[src/rtl/updown_mod_counter_if.sv]
// Control/status bundle for updown_mod_counter.
// master: drives ce/load_n/up_down/data_load/limit/step/sat_en/clr_flags and observes status.
// slave:  the counter; drives count_out/zero/at_limit/tc/wrap_flag/load_err.
interface updown_mod_counter_if #(
  parameter int WIDTH  = 8,
  parameter int STEP_W = 4
);
  logic              ce;
  logic              load_n;
  logic              up_down;
  logic [WIDTH-1:0]  data_load;
  logic [WIDTH-1:0]  limit;
  logic [STEP_W-1:0] step;
  logic              sat_en;
  logic              clr_flags;
  logic [WIDTH-1:0]  count_out;
  logic              zero;
  logic              at_limit;
  logic              tc;
  logic              wrap_flag;
  logic              load_err;

  modport master (
    output ce, load_n, up_down, data_load, limit, step, sat_en, clr_flags,
    input  count_out, zero, at_limit, tc, wrap_flag, load_err
  );

  modport slave (
    input  ce, load_n, up_down, data_load, limit, step, sat_en, clr_flags,
    output count_out, zero, at_limit, tc, wrap_flag, load_err
  );
endinterface

[src/rtl/updown_mod_counter.sv]
// Up/down modulo counter with runtime limit, programmable step, wrap/saturate,
// one-cycle terminal-count pulse and sticky wrap/load-error flags.
// Ports: clk, rst_n (async active-low), bus (updown_mod_counter_if.slave).
module updown_mod_counter #(
  parameter int WIDTH  = 8,
  parameter int STEP_W = 4
) (
  input  logic                  clk,
  input  logic                  rst_n,
  updown_mod_counter_if.slave   bus
);
  // One extra bit so count+step and limit+1 never truncate at 2^WIDTH.
  localparam int EW = WIDTH + 1;
  localparam logic [EW-1:0] ONE_E = EW'(1);

  logic [WIDTH-1:0] count_r;
  logic             tc_r;
  logic             wrap_flag_r;
  logic             load_err_r;

  logic [EW-1:0]    cnt_e;
  logic [EW-1:0]    lim_e;
  logic [EW-1:0]    s_e;
  logic [EW-1:0]    sum_e;
  logic [EW-1:0]    wrap_up_e;
  logic [EW-1:0]    under_e;
  logic [WIDTH-1:0] next_cnt;
  logic             evt;
  logic             ld_over;

  always_comb begin
    cnt_e     = {1'b0, count_r};
    lim_e     = {1'b0, bus.limit};
    s_e       = {{(EW-STEP_W){1'b0}}, bus.step};
    sum_e     = cnt_e + s_e;
    wrap_up_e = sum_e - lim_e - ONE_E;
    // Amount by which a down step passes below zero, minus one.
    under_e   = s_e - cnt_e - ONE_E;
    next_cnt  = count_r;
    evt       = 1'b0;
    ld_over   = (bus.data_load > bus.limit);

    // step=0 is a pure hold, even when count_r sits above a lowered limit.
    if (bus.ce && (bus.step != '0)) begin
      if (bus.up_down) begin
        if (sum_e <= lim_e) begin
          next_cnt = sum_e[WIDTH-1:0];
        end else begin
          evt = 1'b1;
          if (bus.sat_en)              next_cnt = bus.limit;
          else if (wrap_up_e > lim_e)  next_cnt = '0;
          else                         next_cnt = wrap_up_e[WIDTH-1:0];
        end
      end else begin
        if (s_e <= cnt_e) begin
          next_cnt = count_r - WIDTH'(bus.step);
        end else begin
          evt = 1'b1;
          if (bus.sat_en)              next_cnt = '0;
          else if (under_e > lim_e)    next_cnt = bus.limit;
          else                         next_cnt = bus.limit - under_e[WIDTH-1:0];
        end
      end
    end
  end

  always_ff @(posedge clk or negedge rst_n) begin
    if (!rst_n) begin
      count_r     <= '0;
      tc_r        <= 1'b0;
      wrap_flag_r <= 1'b0;
      load_err_r  <= 1'b0;
    end else if (!bus.load_n) begin
      count_r     <= ld_over ? bus.limit : bus.data_load;
      tc_r        <= 1'b0;
      // Set beats clear on each flag independently.
      load_err_r  <= ld_over ? 1'b1 : (bus.clr_flags ? 1'b0 : load_err_r);
      wrap_flag_r <= bus.clr_flags ? 1'b0 : wrap_flag_r;
    end else begin
      count_r     <= next_cnt;
      tc_r        <= evt;
      wrap_flag_r <= evt ? 1'b1 : (bus.clr_flags ? 1'b0 : wrap_flag_r);
      load_err_r  <= bus.clr_flags ? 1'b0 : load_err_r;
    end
  end

  assign bus.count_out = count_r;
  assign bus.tc        = tc_r;
  assign bus.wrap_flag = wrap_flag_r;
  assign bus.load_err  = load_err_r;
  assign bus.zero      = (count_r == '0);
  assign bus.at_limit  = (count_r == bus.limit);
endmodule
[src/flat_wrapper.sv]
// flat-port wrapper written by rule: the top's interface ports become plain ports
module updown_mod_counter_flat 
#(
  parameter int WIDTH  = 8,
  parameter int STEP_W = 4
)
  (clk, rst_n, bus_ce, bus_load_n, bus_up_down, bus_data_load, bus_limit, bus_step, bus_sat_en, bus_clr_flags, bus_count_out, bus_zero, bus_at_limit, bus_tc, bus_wrap_flag, bus_load_err);
  updown_mod_counter_if #(.WIDTH(WIDTH), .STEP_W(STEP_W)) bus_i ();
  input  logic clk;
  input  logic rst_n;
  input wire logic [$bits(bus_i.ce)-1:0] bus_ce;
  input wire logic [$bits(bus_i.load_n)-1:0] bus_load_n;
  input wire logic [$bits(bus_i.up_down)-1:0] bus_up_down;
  input wire logic [$bits(bus_i.data_load)-1:0] bus_data_load;
  input wire logic [$bits(bus_i.limit)-1:0] bus_limit;
  input wire logic [$bits(bus_i.step)-1:0] bus_step;
  input wire logic [$bits(bus_i.sat_en)-1:0] bus_sat_en;
  input wire logic [$bits(bus_i.clr_flags)-1:0] bus_clr_flags;
  output wire logic [$bits(bus_i.count_out)-1:0] bus_count_out;
  output wire logic [$bits(bus_i.zero)-1:0] bus_zero;
  output wire logic [$bits(bus_i.at_limit)-1:0] bus_at_limit;
  output wire logic [$bits(bus_i.tc)-1:0] bus_tc;
  output wire logic [$bits(bus_i.wrap_flag)-1:0] bus_wrap_flag;
  output wire logic [$bits(bus_i.load_err)-1:0] bus_load_err;
  assign bus_i.ce = bus_ce;
  assign bus_i.load_n = bus_load_n;
  assign bus_i.up_down = bus_up_down;
  assign bus_i.data_load = bus_data_load;
  assign bus_i.limit = bus_limit;
  assign bus_i.step = bus_step;
  assign bus_i.sat_en = bus_sat_en;
  assign bus_i.clr_flags = bus_clr_flags;
  assign bus_count_out = bus_i.count_out;
  assign bus_zero = bus_i.zero;
  assign bus_at_limit = bus_i.at_limit;
  assign bus_tc = bus_i.tc;
  assign bus_wrap_flag = bus_i.wrap_flag;
  assign bus_load_err = bus_i.load_err;
  updown_mod_counter #(.WIDTH(WIDTH), .STEP_W(STEP_W)) u_core (.clk(clk), .rst_n(rst_n), .bus(bus_i));
endmodule
[config.mk]
export PLATFORM = ihp-sg13g2
export DESIGN_NAME = updown_mod_counter_flat
export DESIGN_NICKNAME = d
export VERILOG_FILES = /design/src/rtl/updown_mod_counter_if.sv /design/src/rtl/updown_mod_counter.sv /design/src/flat_wrapper.sv
export SDC_FILE = /design/constraint.sdc
export NUM_CORES = 1
export LEC_CHECK = 0
export ABC_AREA = 1
export BUFFER_PORTS_ARGS = -buffer_cell sg13g2_buf_2
export CORE_MARGIN = 20
export CORE_UTILIZATION = 45
export CTS_CLUSTER_SIZE = 6
export DETAILED_ROUTE_END_ITERATION = 10
export SYNTH_ARGS = -nofsm -noshare
export SYNTH_HDL_FRONTEND = slang
export SYNTH_SLANG_ARGS = --single-unit
[constraint.sdc]
create_clock -name clk -period 2.5 [get_ports clk]
set_input_delay 0.5 -clock clk [delete_from_list [all_inputs] [get_ports clk]]
set_output_delay 0.5 -clock clk [all_outputs]
set_load 0.005 [all_outputs]
==> metrics.txt, run 1 <==
post-detailed-route wirelength per cell 21.1 um; number of synthesized register bits 11; power density of the placed cells between 200 and 300 mW/mm2; RSZ-0062 raised after global routing yes; leading post-synthesis cells by cell area nand2_1 21%, dfrbpq_1 13%, xnor2_1 8.8%; total die area 0.0190 mm2; CTS H-tree depth 1; total DRC errors in the routed layout 0; number of inserted diodes 0; layout overhead on the synthesized area 11.6%; fin crit period 2.35 ns; crit path setup slack, layout around 0.15 ns; period utilization 0.939; Required @ worst endpoint 2.56 ns; final setup violation count 0; Die Height 138 um; actual slew at the worst max-slew pin between 0.15 and 0.2 ns; max-fanout violation count 0; most frequent cell after synthesis nand2_1; relative max-transition margin 0.920; result of the run completed; Final Hold Vio Count 0; global-route usage over all layers 0.0732; number of antenna violations at the first check in global routing 0; commonest cells in the synthesized netlist 125 x nand2_1, 37 x inv_1, 29 x o21ai_1, 28 x nor2_1, 27 x nand3_1; primary flip-flop cell chosen by synthesis mapping dfrbpq_1; residual overflow from global routing 0; via count of the first global-routing pass about 2800; biggest area consumer among synthesized cells nand2_1; Fill cells slightly above 600; Mapped Avg Cell Area 10.1 um2; Crit Reg-Reg Startpoint u_core.bus.count_out[0]; Max Fclk about 430 MHz; Final TNS setup 0 ns; nets 524; Netlist cell types 29; global placement routability congestion 0.513; Top Ports 40; maximum vdd ir drop roughly 4.8 mV; starting density of the core 0.467; number of nets in the synthesized netlist about 450; cell at the root of the clock tree buf_4; worst min-delay path startpoint u_core.bus.wrap_flag; Clk Latency, worst-skew pair 0.18 ns; Worst Path Arrival about 2.4 ns; kind of start point of the critical path primary input; area inside the core boundary 0.00921 mm2; Longest Clk Path Bufs 2; router iterations before antenna repair 4; Syn Std Cell Area 0.00430 mm2; via-per-instance ratio 5.76; CTS Buf Count 3; width of the chip between 100 and 150 um; Port Buffer Count 39; Setup Skew about 0.0096 ns; TritonCTS clock tree done; global-route wire length before repair approximately 17 mm; worst slack after detailed placement -0.0507 ns; critical setup path kind in2reg; CP Max Fanout 8; total of warnings raised by yosys 1; Slew Limit Fails 0; maximum number of pins on one net before global-route repair 9; launching instance or port of the critical path bus_step[0]; number of instances in the synthesized netlist roughly 430; top cell type's share of synthesized area 0.211; number of maximum-capacitance constraint violations 0; clock slew at the register clock pins of the worst setup and hold paths 0.05 ns; share of cells above drive strength 1 0.175; CTS Hold Buffers Added 0; count of nets left with antenna violations after detail routing 0; Seq/Total Area, Yosys 0.125; CP endpoint kind flip-flop; post-layout total power 1.28 mW; drt initial violations 133; number of well taps 0; Hold Crit Class reg2reg; post-detailed-placement half-perimeter wirelength approximately 8.8 mm; Static Leak approximately 290 nW; number of vias in the routed layout 2856; number of core rows 25; total wirelength of the detailed-routed design 10.4 mm; Clock Sink Count 11
## state kept, by name, summed over array words and instances, names as in the netlist
| name | cells |
|---|---|
| u_core.bus.count_out | 8 |
| u_core.bus.tc | 1 |
| u_core.bus.wrap_flag | 1 |
| u_core.bus.load_err | 1 |
## final timing paths
path,end,slack (ns),cells after the start
min reg2reg,u_core.bus.wrap_flag,0.30,2
max reg2reg,u_core.bus.count_out[1],0.24,27
max,u_core.bus.count_out[1],0.15,28
max in group asynchronous,u_core.bus.count_out[7],1.67,2
min in group asynchronous,u_core.bus.count_out[2],0.56,1
min,u_core.bus.wrap_flag,0.30,2
## per-layer routing
metal / wire length (um) / track usage / part of all wire
Metal2: 5000 / 0.166 / 0.48
Metal3: 5090 / 0.130 / 0.49
Metal4: 351 / 0.000981 / 0.034
Metal5: 0 / 0 / 0
## cell usage in the layout, fill, tap and decap left out, types with 7 or more instances in the layout
| cell | synthesis | layout |
|---|---|---|
| a21oi_1 | 25 | 23 |
| a22oi_1 | 12 | 12 |
| buf_1 | 7 | 45 |
| buf_2 | 0 | 40 |
| dfrbpq_1 | 11 | 11 |
| inv_1 | 37 | 37 |
| inv_2 | 7 | 8 |
| nand2_1 | 125 | 119 |
| nand2_2 | 16 | 22 |
| nand2b_1 | 17 | 17 |
| nand3_1 | 27 | 27 |
| nor2_1 | 28 | 27 |
| nor2_2 | 6 | 7 |
| nor2b_1 | 9 | 9 |
| o21ai_1 | 29 | 29 |
| xnor2_1 | 26 | 26 |
| xor2_1 | 8 | 8 |
## timing repair
action,in CTS,in global routing
resized for setup,0,11
setup buffers,0,19
setup endpoints to repair,0,9
## worst max-delay path, cell delays in order
cell	delay [ns]
buf_2	0.08
nand2_2	0.06
o21ai_1	0.12
nand2_2	0.10
nand2_2	0.04
nand2b_2	0.08
nand2_2	0.05
nand3_1	0.11
buf_1	0.11
nand2_1	0.05
nand2_1	0.06
nand2_2	0.05
inv_2	0.03
nand2_2	0.05
nand2_2	0.06
nand2_2	0.05
nand2_2	0.07
nand2_2	0.05
nand2_2	0.06
nor2_2	0.08
buf_4	0.13
buf_2	0.11
a21oi_1	0.04
nand2_1	0.05
nand2_1	0.07
nand2_1	0.06
nand2_1	0.05
nand2_1	0.04
## kinds of logic after synthesis
kind of cell,synth area share
AND/OR/NAND/NOR,0.465
AO/OA/AOI/OAI,0.163
XOR/XNOR,0.115
buffers and inverters,0.131
flip-flops,0.125
## where the power goes
group | internal [mW] | switching (mW)
Clock | 0.0455 | 0.0436
Sequential | 0.276 | 0.0292
Combinational | 0.364 | 0.523
## layout make-up
| class | count | area [um2] | area share |
|---|---|---|---|
| flip-flops and latches | 11 | 539 | 0.112 |
| clock buffers | 3 | 43.5 | 0.00907 |
| clock inverters | 1 | 5.44 | 0.00113 |
| multi-input cells | 350 | 3240 | 0.675 |
| inverters | 44 | 254 | 0.0529 |
| repair buffers | 87 | 719 | 0.150 |
## per-stage QoR
step / util / hold slack [ns] / std cells / area (um2)
final: 0.521 / 0.299 / 496 / 4800
after global routing: 0.521 / 0.316 / 496 / 4800
after CTS: 0.501 / 0.302 / 477 / 4610
after detailed placement: 0.495 / 0.288 / 473 / 4560
after global placement: 0.495 / 0.279 / 473 / 4560
after floorplan: - / 0.274 / 425 / 4300
No activity file was read; power rests on OpenSTA's default activity.
==> inputs of run 2 (changes only) <==
PLACE_DENSITY = 0.66   (was not set)
clock period = 2 ns   (was 2.5 ns; I/O delays follow)
==> metrics.txt, run 2 (synthesized netlist as in run 1, its figures left out) <==
via-per-instance ratio 5.39 (-6.4%); area inside the core boundary 0.00921 mm2 (unchanged); CTS Hold Buffers Added 0 (unchanged); CP Max Fanout 8 (unchanged); most common cell after layout, fill and taps aside buf_1; fin crit period 2.25 ns; CP endpoint kind flip-flop; post-route core utilization 0.607 (+0.0851); standard cell with the maximum stage delay on the critical path dfrbpq_2; number of vias in the routed layout 3138 (+9.9%); width of the chip 138 um (unchanged); TritonCTS clock tree done; period utilization 1.13; footprint of the multi-input gates 0.00329 mm2 (+1.7%); violations in the final reports negative setup slack; Max Fclk 444 MHz; RSZ-0062 raised after global routing yes; Slew Limit Fails 0 (unchanged); post-detailed-placement half-perimeter wirelength 9.37 mm (+6.6%); critical setup path kind reg2reg; kind of start point of the critical path flip-flop; CP max stage delay 0.22 ns (+0.09 ns); worst-path cell chain buf_2 > nor2_1 > o21ai_1 > nand2_2 > nand2_2 > nand2b_2 > nand2_2 > nand3_1 > buf_4 > nand2b_1 > xnor2_1 > nand2b_1 > nand2_2 > inv_1 > nand2_2 > nand2_2 > a21oi_2 > nor2_2 > nand3_1 > nand2_1 > nand2_1 > nand2_1 > nand2_1 > nand2_1; nets 610 (+16%); global placement routability congestion 0.515 (+0.45%); Top Ports 40 (unchanged); number of maximum-capacitance constraint violations 0 (unchanged); number of inserted diodes 0 (unchanged); Crit Reg-Reg Startpoint u_core.bus.count_out[1]; Longest Clk Path Bufs 2 (unchanged); router iterations before antenna repair 4 (unchanged); cell repeated most along the worst path nand2_2; actual slew at the worst max-slew pin 0.267 ns (+0.0675 ns); Final Hold Vio Count 0 (unchanged); max-fanout violation count 0 (unchanged); Hold Crit Class reg2reg; worst hold slack after final layout 0.299 ns (+0.0000700 ns); CTS H-tree depth 1 (unchanged); post-detailed-route wirelength per cell 19.5 um (-7.4%); number of antenna violations at the first check in global routing 0 (unchanged); worst reg-to-reg path cell count 24 (-11%); total DRC errors in the routed layout 0 (unchanged); cell at the root of the clock tree buf_4; global-route usage over all layers 0.0794 (+0.00623); maximum number of pins on one net before global-route repair 9 (unchanged); internal reg-to-reg setup slack -0.25 ns (-0.49 ns); number of core rows 25 (unchanged); power density of the placed cells 332 mW/mm2 (+25%); residual overflow from global routing 0 (unchanged); final setup violation count 10 (+10); crit path setup slack, layout -0.255 ns (-0.406 ns); CTS Buf Count 3 (unchanged); number of well taps 0 (unchanged); Port Buffer Count 39 (unchanged); via count of the first global-routing pass 2996 (+5.9%); Required @ worst endpoint 2.07 ns (-0.49 ns); commonest non-fill, non-tap cells in the layout 122 x buf_1, 111 x nand2_1, 46 x buf_2; launching instance or port of the critical path u_core.bus.count_out[1]; share of cells above drive strength 1 0.189 (+0.0136); Die Height 138 um (unchanged); count of nets left with antenna violations after detail routing 0 (unchanged); layout overhead on the synthesized area 29.9%; relative max-transition margin 0.893 (-0.0269); clock slew at the register clock pins of the worst setup and hold paths 0.05 ns (about the same); storage element area 543 um2 (+0.67%); worst slack after detailed placement -0.406 ns (-0.355 ns); cell depth of the worst hold path 2 (unchanged); Fill cells 577 (-5.7%); result of the run finished with violations; drt initial violations 171 (+29%); Clock Sink Count 11 (unchanged); Largest register FFs 8 (unchanged); total die area 0.0190 mm2 (unchanged); Setup Skew 0.00805 ns (-0.00154 ns); destination of the worst register-to-register timing path u_core.bus.count_out[1]; maximum vdd ir drop 5.11 mV (+6.5%); total wirelength of the detailed-routed design 11.3 mm (+8.6%); Setup crit end u_core.bus.count_out[1]; Static Leak 247 nW (-14%); Final TNS setup -1.97 ns (-1.97 ns); global-route wire length before repair 17.7 mm (+7.4%); Clk Latency, worst-skew pair 0.18 ns (about the same); Worst Path Arrival 2.32 ns (-0.09 ns); starting density of the core 0.467 (unchanged)
==> run 2: changes by cell type in the layout (fill, tap and decap cells not counted), moves of 2 or more <==
| cell | delta |
|---|---|
| buf_1 | +77 |
| buf_16 | +2 |
| buf_2 | +6 |
| dfrbpq_1 | -2 |
| dfrbpq_2 | +2 |
| nand2_1 | -8 |
| nand2_2 | +8 |
| nor2_1 | -2 |
| nor2_2 | +2 |
==> run 2: worst min path at each step <==
stage / start / end / slack [ns]
after global placement: u_core.bus.load_err / u_core.bus.load_err / 0.28
after floorplan: u_core.bus.load_err / u_core.bus.load_err / 0.27
final: u_core.bus.load_err / u_core.bus.load_err / 0.30
after CTS: u_core.bus.load_err / u_core.bus.load_err / 0.30
after global routing: u_core.bus.load_err / u_core.bus.load_err / 0.32
after detailed placement: u_core.bus.load_err / u_core.bus.load_err / 0.29
==> run 2: repair_timing <==
action,CTS,global route
setup endpoints to repair,10,10
setup buffers,12,10
pin swaps,27,20
resized for setup,19,7
==> run 2: metal layers <==
metal	up-vias	wire length, um	share of wire	track usage
Metal1	1677	-	-	-
Metal2	1369	5370	0.47	0.189
Metal3	92	5440	0.48	0.135
Metal5	-	0	0	0
Metal4	0	527	0.046	0
==> run 2: final cells by class <==
class                           count  share of cell area
Timing Repair Buffer              173               0.259
Clock buffer                        3             0.00780
Clock inverter                      1            0.000975
Inverter                           44              0.0452
Sequential cell                    11              0.0971
Multi-Input combinational cell    350               0.590
==> run 2: critical path: cells and delay by family, from the launching register on <==
kind	cells	cell delay (ns)
DFF	1	0.22
and+or+nand+nor	18	1.34
xor gates and xnor gates	1	0.18
buffers and inverters	3	0.24
AOI/OAI and AO/OA	2	0.17
==> run 2: power breakdown <==
group	internal, mW	switching, mW	total, mW
clock	0.0569	0.0591	0.116
sequential	0.346	0.0250	0.371
combinational	0.622	0.747	1.37
total	1.03	0.831	1.86
==> run 2: stage by stage <==
step	cells	area [um2]	total power, mW
after global routing	582	5580	2.01
after floorplan	425	4310	1.21
after CTS	572	5480	1.79
after detailed placement	556	5230	1.61
after global placement	556	5230	1.58
final	582	5580	1.86
==> inputs of run 3 (changes only) <==
PLACE_DENSITY = not set   (was 0.66)
PLACE_DENSITY_LB_ADDON = 0.3   (was not set)
clock period = 1.9 ns   (was 2 ns; I/O delays follow)
==> metrics.txt, run 3 (synthesized netlist as in run 1, its figures left out) <==
CTS H-tree depth 1 (unchanged); total die area 0.0190 mm2 (unchanged); post-detailed-placement half-perimeter wirelength 9.38 mm (about the same); via count of the first global-routing pass 3273 (+9.2%); nets 662 (+8.5%); residual overflow from global routing 0 (unchanged); number of core rows 25 (unchanged); global placement routability congestion 0.515 (about the same); drt initial violations 325 (+90%); total DRC errors in the routed layout 0 (unchanged); maximum vdd ir drop 8.22 mV (+61%); instance area after placement 0.00520 mm2 (-0.62%); CP endpoint kind flip-flop; final non-filler cell area 0.00606 mm2 (+8.5%); crit path setup slack, layout -0.534 ns (-0.279 ns); clock slew at the register clock pins of the worst setup and hold paths 0.05 ns (about the same); Worst Path Arrival 2.50 ns (+0.18 ns); router iterations before antenna repair 5 (+1); Hold Crit Class reg2reg; critical setup path kind in2reg; count of nets left with antenna violations after detail routing 0 (unchanged); layout overhead on the synthesized area 41.0%; Port Buffer Count 39 (unchanged); CTS Hold Buffers Added 0 (unchanged); width of the chip 138 um (unchanged); power density of the placed cells 356 mW/mm2 (+7.0%); maximum number of pins on one net before global-route repair 9 (unchanged); TritonCTS clock tree done; via-per-instance ratio 5.73 (+6.2%); period utilization 1.28; number of maximum-capacitance constraint violations 0 (unchanged); kind of start point of the critical path primary input; Setup Skew 0.00406 ns (-0.00398 ns); Static Leak 233 nW (-5.7%); worst hold slack after final layout 0.299 ns (+0.000106 ns); Required @ worst endpoint 1.96 ns (-0.11 ns); number of inserted diodes 0 (unchanged); share of cells above drive strength 1 0.218 (+0.0287); Final Hold Vio Count 0 (unchanged); most common cell after layout, fill and taps aside buf_1; area inside the core boundary 0.00921 mm2 (unchanged); max-fanout violation count 0 (unchanged); number of well taps 0 (unchanged); actual slew at the worst max-slew pin 0.254 ns (-0.0135 ns); number of standard cells in the final layout excluding fillers 634 (+8.9%); CTS Buf Count 3 (unchanged); Top Ports 40 (unchanged); Max Fclk 411 MHz; result of the run finished with violations; global-route wire length before repair 19.6 mm (+10%); relative max-transition margin 0.899 (+0.00538); Die Height 138 um (unchanged); final setup violation count 10 (unchanged); number of vias in the routed layout 3631 (+16%); cell at the root of the clock tree buf_4; number of antenna violations at the first check in global routing 0 (unchanged); commonest non-fill, non-tap cells in the layout 171 x buf_1, 93 x nand2_1, 48 x nand2_2, 48 x buf_2, 34 x inv_1; total wirelength of the detailed-routed design 13.4 mm (+18%); fin crit period 2.43 ns; RSZ-0062 raised after global routing yes; cell total after placement 556 (unchanged); Slew Limit Fails 0 (unchanged); global-route usage over all layers 0.0879 (+0.00855); Clock Sink Count 11 (unchanged); Longest Clk Path Bufs 2 (unchanged); Fill cells 512 (-11%); Largest register FFs 8 (unchanged); Clk Latency, worst-skew pair 0.17 ns (about the same); violations in the final reports negative setup slack; starting density of the core 0.467 (unchanged); CP Max Fanout 8 (unchanged); post-detailed-route wirelength per cell 21.1 um (+8.5%)
## run 3: cell count changes in the layout (fill, tap and decap cells not counted), moves of 2 or more
cell	before	now
inv_1	38	34
nand2_1	111	93
nand2_2	30	48
buf_1	122	171
buf_2	46	48
inv_2	7	11
## run 3: final timing paths
check | startpoint | endpoint | cells after the start | slack [ns]
worst min-delay path | u_core.bus.load_err | u_core.bus.load_err | 2 | 0.30
min in group asynchronous | rst_n | u_core.bus.count_out[2] | 1 | 0.40
worst max-delay path | bus_step[2] | u_core.bus.count_out[1] | 27 | -0.53
worst max register to register | u_core.bus.count_out[0] | u_core.bus.count_out[1] | 25 | -0.49
worst min register to register | u_core.bus.load_err | u_core.bus.load_err | 2 | 0.30
max in group asynchronous | rst_n | u_core.bus.wrap_flag | 2 | 1.18
## run 3: repair_timing
action / CTS / global route
setup buffers: 48 / 29
endpoints found under the setup margin: 10 / 10
gates resized for setup: 27 / 29
pin swaps: 24 / 32
## run 3: final cells by class
type                    instances  area, um2  area share
inverters                      44        259      0.0428
clock inverters                 1       5.44    0.000898
multi-input cells             350       3370       0.555
flip-flops and latches         11        544      0.0898
clock buffers                   3       43.5     0.00718
repair buffers                225       1840       0.304
## run 3: worst max-delay path, stage by stage
cell and delay (ns):
buf_16 0.06, xnor2_1 0.14, buf_2 0.13, inv_2 0.04, nand2_2 0.06, buf_2 0.09, nand3_1 0.12, nand2_2 0.09
nand2_2 0.06, nand2_2 0.05, nand2_1 0.07, nand2_2 0.04, nand2_2 0.08, nand3_1 0.06, nand2_1 0.11, nor3_2 0.11
nor2_1 0.06, nor2b_1 0.10, nand2_1 0.09, nand2_2 0.04, nand2_2 0.12, nand3_1 0.11, nand2_1 0.10, nand2_2 0.05
nand2_2 0.05, nand2_2 0.03, nand2_1 0.04
## run 3: stage by stage
| step | TNS [ns] | power (mW) | utilization | setup WS [ns] |
|---|---|---|---|---|
| after floorplan | -0.906 | 1.27 | - | -0.111 |
| after global placement | -3.87 | 1.63 | 0.565 | -0.431 |
| after detailed placement | -4.60 | 1.66 | 0.565 | -0.521 |
| after CTS | -1.70 | 1.93 | 0.622 | -0.226 |
| after global routing | -5.79 | 2.31 | 0.658 | -0.661 |
| final | -4.56 | 2.16 | 0.658 | -0.534 |
## run 3: layer usage
| layer | routed length, um | track usage | up-vias |
|---|---|---|---|
| Metal4 | 1560 | 0.0120 | 2 |
| Metal3 | 5700 | 0.134 | 245 |
| Metal1 | - | - | 1785 |
| Metal2 | 6140 | 0.218 | 1599 |
| Metal5 | 6 | 0 | - |
## run 3: power by group
part / internal (mW) / switching (mW)
combinational: 0.744 / 0.909
clock: 0.0596 / 0.0509
sequential: 0.366 / 0.0273
total: 1.17 / 0.987
